File: src/rtl/sync_fifo_ctrl.sv
// Single-clock FIFO with pointer/flag control, occupancy count and sticky errors.
// FWFT=0 gives a registered read; FWFT=1 keeps the head word presented on read_data.
module sync_fifo_ctrl #(
  parameter int DATA_WIDTH = 32,
  parameter int ADDR_WIDTH = 6,
  parameter int FWFT       = 0,
  parameter int AFULL_LVL  = (1 << ADDR_WIDTH) - 2,
  parameter int AEMPTY_LVL = 2
) (
  input  logic                  clk,
  input  logic                  rst,
  input  logic                  write_ena,
  input  logic [DATA_WIDTH-1:0] write_data,
  output logic                  write_full,
  input  logic                  read_ena,
  output logic [DATA_WIDTH-1:0] read_data,
  output logic                  read_valid,
  output logic                  read_empty,
  output logic                  almost_full,
  output logic                  almost_empty,
  output logic [ADDR_WIDTH:0]   count,
  output logic                  overflow,
  output logic                  underflow
);
  localparam int DEPTH = 1 << ADDR_WIDTH;
  localparam int CW    = ADDR_WIDTH + 1;
  localparam logic [CW-1:0] ONE        = CW'(1);
  localparam logic [CW-1:0] FULL_CNT   = CW'(DEPTH);
  localparam logic [CW-1:0] AFULL_CNT  = CW'(AFULL_LVL);
  localparam logic [CW-1:0] AEMPTY_CNT = CW'(AEMPTY_LVL);

  logic [DATA_WIDTH-1:0] mem [DEPTH];
  logic [CW-1:0] wr_ptr_reg, rd_ptr_reg, count_reg, count_next;
  logic          full_reg, afull_reg, aempty_reg, ovf_reg, unf_reg;
  logic          wr_acc, rd_take, rd_adv, arr_ne;

  assign wr_acc = write_ena && !full_reg;
  assign arr_ne = (wr_ptr_reg != rd_ptr_reg);

  always_ff @(posedge clk) begin
    if (wr_acc) mem[wr_ptr_reg[ADDR_WIDTH-1:0]] <= write_data;
  end

  // rd_take is the event that removes an entry from the count (read or pop)
  always_comb begin
    count_next = count_reg;
    if (wr_acc && !rd_take)
      count_next = count_reg + ONE;
    else if (!wr_acc && rd_take)
      count_next = count_reg - ONE;
  end

  always_ff @(posedge clk) begin
    if (rst) begin
      wr_ptr_reg <= '0;
      rd_ptr_reg <= '0;
      count_reg  <= '0;
      full_reg   <= 1'b0;
      afull_reg  <= 1'b0;
      aempty_reg <= 1'b1;
      ovf_reg    <= 1'b0;
      unf_reg    <= 1'b0;
    end else begin
      if (wr_acc) wr_ptr_reg <= wr_ptr_reg + ONE;
      if (rd_adv) rd_ptr_reg <= rd_ptr_reg + ONE;
      count_reg  <= count_next;
      full_reg   <= (count_next == FULL_CNT);
      afull_reg  <= (count_next >= AFULL_CNT);
      aempty_reg <= (count_next <= AEMPTY_CNT);
      if (write_ena && full_reg) ovf_reg <= 1'b1;
      if (read_ena && read_empty) unf_reg <= 1'b1;
    end
  end

  generate
    if (FWFT == 0) begin : g_std
      logic [DATA_WIDTH-1:0] data_reg;
      logic                  valid_reg, empty_reg;

      // pointer compare is redundant with the count but keeps the array read self-guarded
      assign rd_take = read_ena && !empty_reg && arr_ne;
      assign rd_adv  = rd_take;

      always_ff @(posedge clk) begin
        if (rst) begin
          data_reg  <= '0;
          valid_reg <= 1'b0;
          empty_reg <= 1'b1;
        end else begin
          valid_reg <= rd_take;
          empty_reg <= (count_next == '0);
          if (rd_take) data_reg <= mem[rd_ptr_reg[ADDR_WIDTH-1:0]];
        end
      end

      assign read_data  = data_reg;
      assign read_valid = valid_reg;
      assign read_empty = empty_reg;
    end else begin : g_fwft
      logic [DATA_WIDTH-1:0] s1_data_reg, out_data_reg;
      logic                  s1_valid_reg, out_valid_reg;
      logic                  pop, out_ready, s1_move, ram_rd;

      // Two stages: s1 captures the synchronous array read, out presents the head.
      assign pop       = read_ena && out_valid_reg;
      assign out_ready = !out_valid_reg || pop;
      assign s1_move   = s1_valid_reg && out_ready;
      assign ram_rd    = arr_ne && (!s1_valid_reg || s1_move);
      assign rd_take   = pop;
      assign rd_adv    = ram_rd;

      always_ff @(posedge clk) begin
        if (ram_rd) s1_data_reg <= mem[rd_ptr_reg[ADDR_WIDTH-1:0]];
      end

      always_ff @(posedge clk) begin
        if (rst) begin
          s1_valid_reg  <= 1'b0;
          out_valid_reg <= 1'b0;
          out_data_reg  <= '0;
        end else begin
          if (ram_rd)
            s1_valid_reg <= 1'b1;
          else if (s1_move)
            s1_valid_reg <= 1'b0;
          if (s1_move) begin
            out_data_reg  <= s1_data_reg;
            out_valid_reg <= 1'b1;
          end else if (pop) begin
            out_valid_reg <= 1'b0;
          end
        end
      end

      assign read_data  = out_data_reg;
      assign read_valid = out_valid_reg;
      assign read_empty = !out_valid_reg;
    end
  endgenerate

  assign write_full   = full_reg;
  assign almost_full  = afull_reg;
  assign almost_empty = aempty_reg;
  assign count        = count_reg;
  assign overflow     = ovf_reg;
  assign underflow    = unf_reg;
endmodule

File: config.mk
export PLATFORM = ihp-sg13g2
export DESIGN_NAME = sync_fifo_ctrl
export DESIGN_NICKNAME = d
export VERILOG_FILES = /design/src/rtl/sync_fifo_ctrl.sv
export SDC_FILE = /design/constraint.sdc
export NUM_CORES = 2
export LEC_CHECK = 0
export ABC_AREA = 1
export ABC_CLOCK_PERIOD_IN_PS = 2350
export BUFFER_PORTS_ARGS = -buffer_cell sg13g2_buf_2
export CORE_UTILIZATION = 33
export DETAILED_ROUTE_END_ITERATION = 10
export GPL_TIMING_DRIVEN = 0
export SETUP_SLACK_MARGIN = 0.05
export SYNTH_ARGS = -nofsm -noshare
export SYNTH_HDL_FRONTEND = slang
export SYNTH_SLANG_ARGS = --single-unit
File: constraint.sdc
create_clock -name clk -period 2.35 [get_ports clk]
set_clock_uncertainty 0.2 [all_clocks]
set_input_delay 0.3525 -clock clk [delete_from_list [all_inputs] [get_ports clk]]
set_output_delay 0.3525 -clock clk [all_outputs]
set_load 0.05 [all_outputs]
Word-level counts from Yosys, hierarchy flattened
Memory sizes are Yosys's and may differ from the RTL's. A register that Yosys moved wholly into a read port is not among the register bits.
Cells that the tools add are included.
- flip-flop bits (word level): 28
- memory bits (writable): 2048
- input port bits: 36
- output and inout bits: 46
- logic and storage cells: 35
- memories kept: 1
- add/subtract/negate cells: 4
- $lt $le $gt $ge: 2
- equal/unequal tests: 2
- mux-type cells: 4
- reduce and logical (&&, ||, !) cells: 12
- memories (name ; words ; bits a word ; rd ports ; clocked after Yosys merged registers in ; wr ports ; line ; text):
    mem ; 64 ; 32 ; 1 ; 1 ; 1 ; 32 ; logic [DATA_WIDTH-1:0] mem [DEPTH];
- operator list (operator ; count):
    7-bit by 1-bit adder with 7-bit output (second input constant) ; 3
    7-bit 2-to-1 mux ; 2
    7-bit == test (second input constant) ; 1
    7-bit by 6-bit greater-or-equal comparator with 1-bit output (second input constant) ; 1
    7-bit by 2-bit <= comparator with 1-bit output (second input constant) ; 1
    1-bit logical AND ; 7
    7-bit zero test ; 1
    7-bit != test ; 1
    7-bit by 1-bit subtractor with 7-bit output (second input constant) ; 1
    1-bit zero test ; 4
    1-bit 2-to-1 mux ; 2

Depth between registers and ports, before layout
- depth after elaboration: 7
- depth in mapped cells: 17
- mapped depth without buffers: 15

Least setup slack after synthesis
No wires, ideal clock.
- kind: input-to-reg
- start: input port write_ena
- end: memory mem[63][10]
- setup time: 128 ps
- arrival: 1363 ps
- data required time: 2022 ps
- slack: 659 ps
- stages on the path: 14
- path buffers: 5
- path through: nor2b_2 > buf_8 > inv_8 > nor2_1 > nand2_1 > inv_1 > nand2_1 > inv_2 > buf_8 > nand2_1 > buf_2 > buf_8 > buf_8 > o21ai_1
- cells in the longest elaborated chain, start to end: 3
- RTL lines (item ; line ; text):
    from (decl) ; 12 ; input logic write_ena,
    1-bit logical AND ; 37 ; assign wr_acc = write_ena && !full_reg;
    1-bit 2-to-1 mux ; 41 ; if (wr_acc) mem[wr_ptr_reg[ADDR_WIDTH-1:0]] <= write_data;
    1-bit 2-to-1 mux (implied by the code) ; 41 ;
    to (decl) ; 32 ;
No other way between the ends.

Worst setup path in the final report
- start: register rd_ptr_reg[4]
- end: register g_std.data_reg[9], in the netlist read_data[9], read port of mem
- cells in the longest elaborated chain, start to end: 2
- RTL lines (item ; line ; text):
    from (decl) ; 33 ; logic [CW-1:0] wr_ptr_reg, rd_ptr_reg, count_reg, count_next;
    from (signal assigned) ; 65 ; if (rd_adv) rd_ptr_reg <= rd_ptr_reg + ONE;
    7-bit != test ; 38 ; assign arr_ne = (wr_ptr_reg != rd_ptr_reg);
    1-bit logical AND ; 81 ; assign rd_take = read_ena && !empty_reg && arr_ne;
    to (decl) ; 77 ; logic [DATA_WIDTH-1:0] data_reg;
Parallel ways exist; a longest one is shown, timed or not.
A chain may end at the register's enable or synchronous reset.

==> results.sh <==
export IMPL_hp_start="mem[20][5]"
export IMPL_core_mm2=0.5403
export IMPL_die_x_um=772.3
export IMPL_syn_area_mm2=0.1794
export IMPL_io_buffers=80
export IMPL_dp_slack_ps=-2609
export IMPL_fp_dieH_um=772.3
export IMPL_hold_path_class="register to register"
export IMPL_drt_pass1_iter_count=6
export IMPL_cts_made_buffers=337
export IMPL_status="complete, but fails checks"
export IMPL_drt_wirelength_per_cell_um=69.44
export IMPL_seq_area_mm2=0.1033
export IMPL_ys_types=33
export IMPL_slew_violations=0
export IMPL_worst_pin_slew_ps=904.4
export IMPL_cp_max_fo=8
export IMPL_start_util_pct=33.20
export IMPL_synth_common_cells="nand2_1, o21ai_1, dfrbpq_1"
export IMPL_synth_warnings=1
export IMPL_irDropWorstVdd_uv=24080
export IMPL_grt_start_max_net_pins=9
export IMPL_path_clk_slew_ps=30
export IMPL_clock_path_buffers=4
export IMPL_synth_avg_cell_area_um2=16.42
export IMPL_cap_violations=0
export IMPL_power_density_mw_per_mm2=389.4
export IMPL_p_leak_nw=20570
export IMPL_yosysTopAreaCell="dfrbpq_1"
export IMPL_synth_compound_area_share_pct=14.78
export IMPL_grt_usage_pct=21.13
export IMPL_vias=115700
export IMPL_synthCells=10920
export IMPL_synth_main_ff_cell="dfrbpq_1"
export IMPL_clock_latency_ps=470
export IMPL_routed_wl_um=1035000
export IMPL_p_comb_share_pct=7.5
export IMPL_drc=0
export IMPL_worst_setup_path_end_kind="register"
export IMPL_switchingPower_mw=18.09
export IMPL_switching_share_pct=19.22
export IMPL_crit_family="buffers and inverters"
export IMPL_r2r_start="rd_ptr_reg[4]"
export IMPL_intPower_mw=76.01
export IMPL_setup_viol=809
export IMPL_grt_pass1_vias=96070
export IMPL_ant_nets=0
export IMPL_layout_nets=14820
export IMPL_setup_worst_path_class="register to register"
export IMPL_yosysMostFrequentCell="nand2_1"
export IMPL_multi_input_area_mm2=0.06598
export IMPL_cp_common_cell="buf_2"
export IMPL_largest_register_ff_count=2048
export IMPL_placed_cells=14170
export IMPL_ys_ff_latch=2108
export IMPL_nFillCells=31000
export IMPL_worstSetupStartpointType="register"
export IMPL_area_growth_pct=34.73
export IMPL_synth_mux_area_share_pct=0.07080
export IMPL_antenna_found_initial=47
export IMPL_path_buf_inv=6
export IMPL_drv_fanout=20
export IMPL_failed_checks="max-fanout violations, negative setup slack"
export IMPL_place_congestion=0.6792
export IMPL_layoutNonFillerInstCount=14910
export IMPL_crit_arrival_ps=2930
export IMPL_required_ps=2470
export IMPL_ys_seq_area_share_pct=57.57
export IMPL_drive_above_1_share_pct=13.24
export IMPL_period_needed_ps=2811
export IMPL_cp_slowest_cell="buf_2"
export IMPL_hold_viol=0
export IMPL_htreeDepth=6
export IMPL_relSlewSlack_pct=63.93
export IMPL_fp_row_count=194
export IMPL_seq_power_share_pct=53.1
export IMPL_slowest_delay_ps=340
export IMPL_die_area_mm2=0.5965
export IMPL_fmax_ghz=0.3557
export IMPL_n_tap_cell=0
export IMPL_routed_via_density=7.762
export IMPL_clockRootBuffer="buf_16"
export IMPL_synth_xor_area_share_pct=0.09710
export IMPL_synth_comb_area_leader="simple AND/OR/NAND/NOR gates"
export IMPL_clkPwrFrac_pct=39.5
export IMPL_synth_top_area_share_pct=57.57
export IMPL_ios=82
export IMPL_cts_tree="built"
export IMPL_numClockSinks=2108
export IMPL_dp_hpwl_um=810600
export IMPL_fin_crit_sh_pct=119.6
export IMPL_overflow=0
export IMPL_drtIter0Drc=21650
export IMPL_rsz0062_at_grt="true"
export IMPL_yosys_top_cells_area="dfrbpq_1, o21ai_1, nand2_1"
export IMPL_cp_cell_sequence="buf_8 -> inv_1 -> buf_1 -> buf_2 -> buf_2 -> buf_4 -> nand3_1 -> a22oi_1 -> a21oi_1"
export IMPL_startpoint="rd_ptr_reg[4]"
export IMPL_grt_pass1_wl_um=1244000
export IMPL_fin_ws_ps=-461.3
export IMPL_synth_simple_area_share_pct=21.55
## routing by layer
metal	global-route usage, %	up-vias	wire length (um)
Metal1	-	44400	-
Metal2	35.92	52570	300100
Metal3	33.23	14190	417000
Metal4	10.60	4579	220600
Metal5	5.298	-	97820
## power groups by stage
stage                     sequential (mW)  clock (mW)  combinational, mW
after floorplan                      50.3           0               2.42
after global placement               50.3           0               4.82
after detailed placement             50.3           0               5.43
after CTS                            49.9        36.1               5.98
after global routing                 49.9        37.5               6.92
final                                49.9        37.2               7.03
## kinds of logic (layout without fill, tap and decap cells)
family | after synthesis | in the layout
AOI/OAI and AO/OA | 2848 | 2848
xor gates and xnor gates | 12 | 12
buffers and inverters | 1192 | 2996
DFF | 2108 | 2108
muxes | 7 | 7
other | 1 | 2184
and+or+nand+nor | 4756 | 4756
## cell usage in the layout (no fill, tap or decap), types with 3 or more instances in the layout
| cell | count |
|---|---|
| a22oi_1 | 213 |
| dlygate4sd3_1 | 17 |
| buf_4 | 248 |
| mux2_1 | 7 |
| a21o_1 | 4 |
| buf_16 | 696 |
| inv_8 | 3 |
| tiehi | 2108 |
| buf_8 | 342 |
| buf_1 | 1067 |
| nand3_1 | 1208 |
| nor2b_2 | 3 |
| nor2b_1 | 10 |
| xnor2_1 | 10 |
| nand4_1 | 3 |
| inv_4 | 3 |
| o21ai_1 | 2173 |
| nand2b_1 | 912 |
| a21oi_1 | 345 |
| buf_2 | 547 |
| nor3_2 | 13 |
| nor2_2 | 14 |
| nor2_1 | 86 |
| a221oi_1 | 51 |
| nor3_1 | 28 |
| inv_1 | 70 |
| antennanp | 76 |
| nand2_2 | 28 |
| a21oi_2 | 62 |
| dfrbpq_1 | 2108 |
| and2_1 | 31 |
| nand2_1 | 2409 |
| nor4_1 | 4 |
## metrics by stage
stage / area [um2] / setup TNS, ps / total power, mW / hold WS (ps) / utilization (%)
finish: 241700 / -50210 / 94.12 / 84.02 / 44.73
global placement: 195400 / -47160 / 55.10 / 74.24 / 36.17
detailed placement: 203100 / -621380 / 55.73 / 78.52 / 37.59
floorplan: 194700 / 0 / 52.71 / 65.44 / -
global route: 241400 / -2796 / 94.38 / 22.60 / 44.68
CTS: 232500 / -4308 / 92.01 / 2.021 / 43.03
## worst paths after layout
path	cells after the start	slack, ps	end
setup / recovery	9	-460	read_data[9]
setup reg to reg	9	-460	read_data[9]
hold reg to reg	2	80	mem[20][5]
hold / removal	2	80	mem[20][5]
## worst min-delay path: cells and delay by family (launching register included)
family / cells / cell delay (ps)
compound gates: 1 / 40
simple gates: 1 / 40
flops: 1 / 170
## repair_timing
action,4_1_cts,5_1_grt
gates resized for setup,1801,647
hold buffers,17,0
setup endpoints to repair,1200,1137
setup buffers,52,210
pin swaps,150,265
endpoints found under the hold margin,44,0
## layout make-up
class / count / area share [%]
diodes: 76 / 0.1712
plain buffers: 1112 / 7.005
clock buffers: 393 / 7.375
clock inverters: 1 / 0.004504
inverters: 78 / 0.2094
multi-input cells: 7623 / 27.30
flip-flops and latches: 2108 / 42.73
tie cells: 2108 / 6.330
repair buffers: 1412 / 8.880
(Power assumes the default switching activity.)
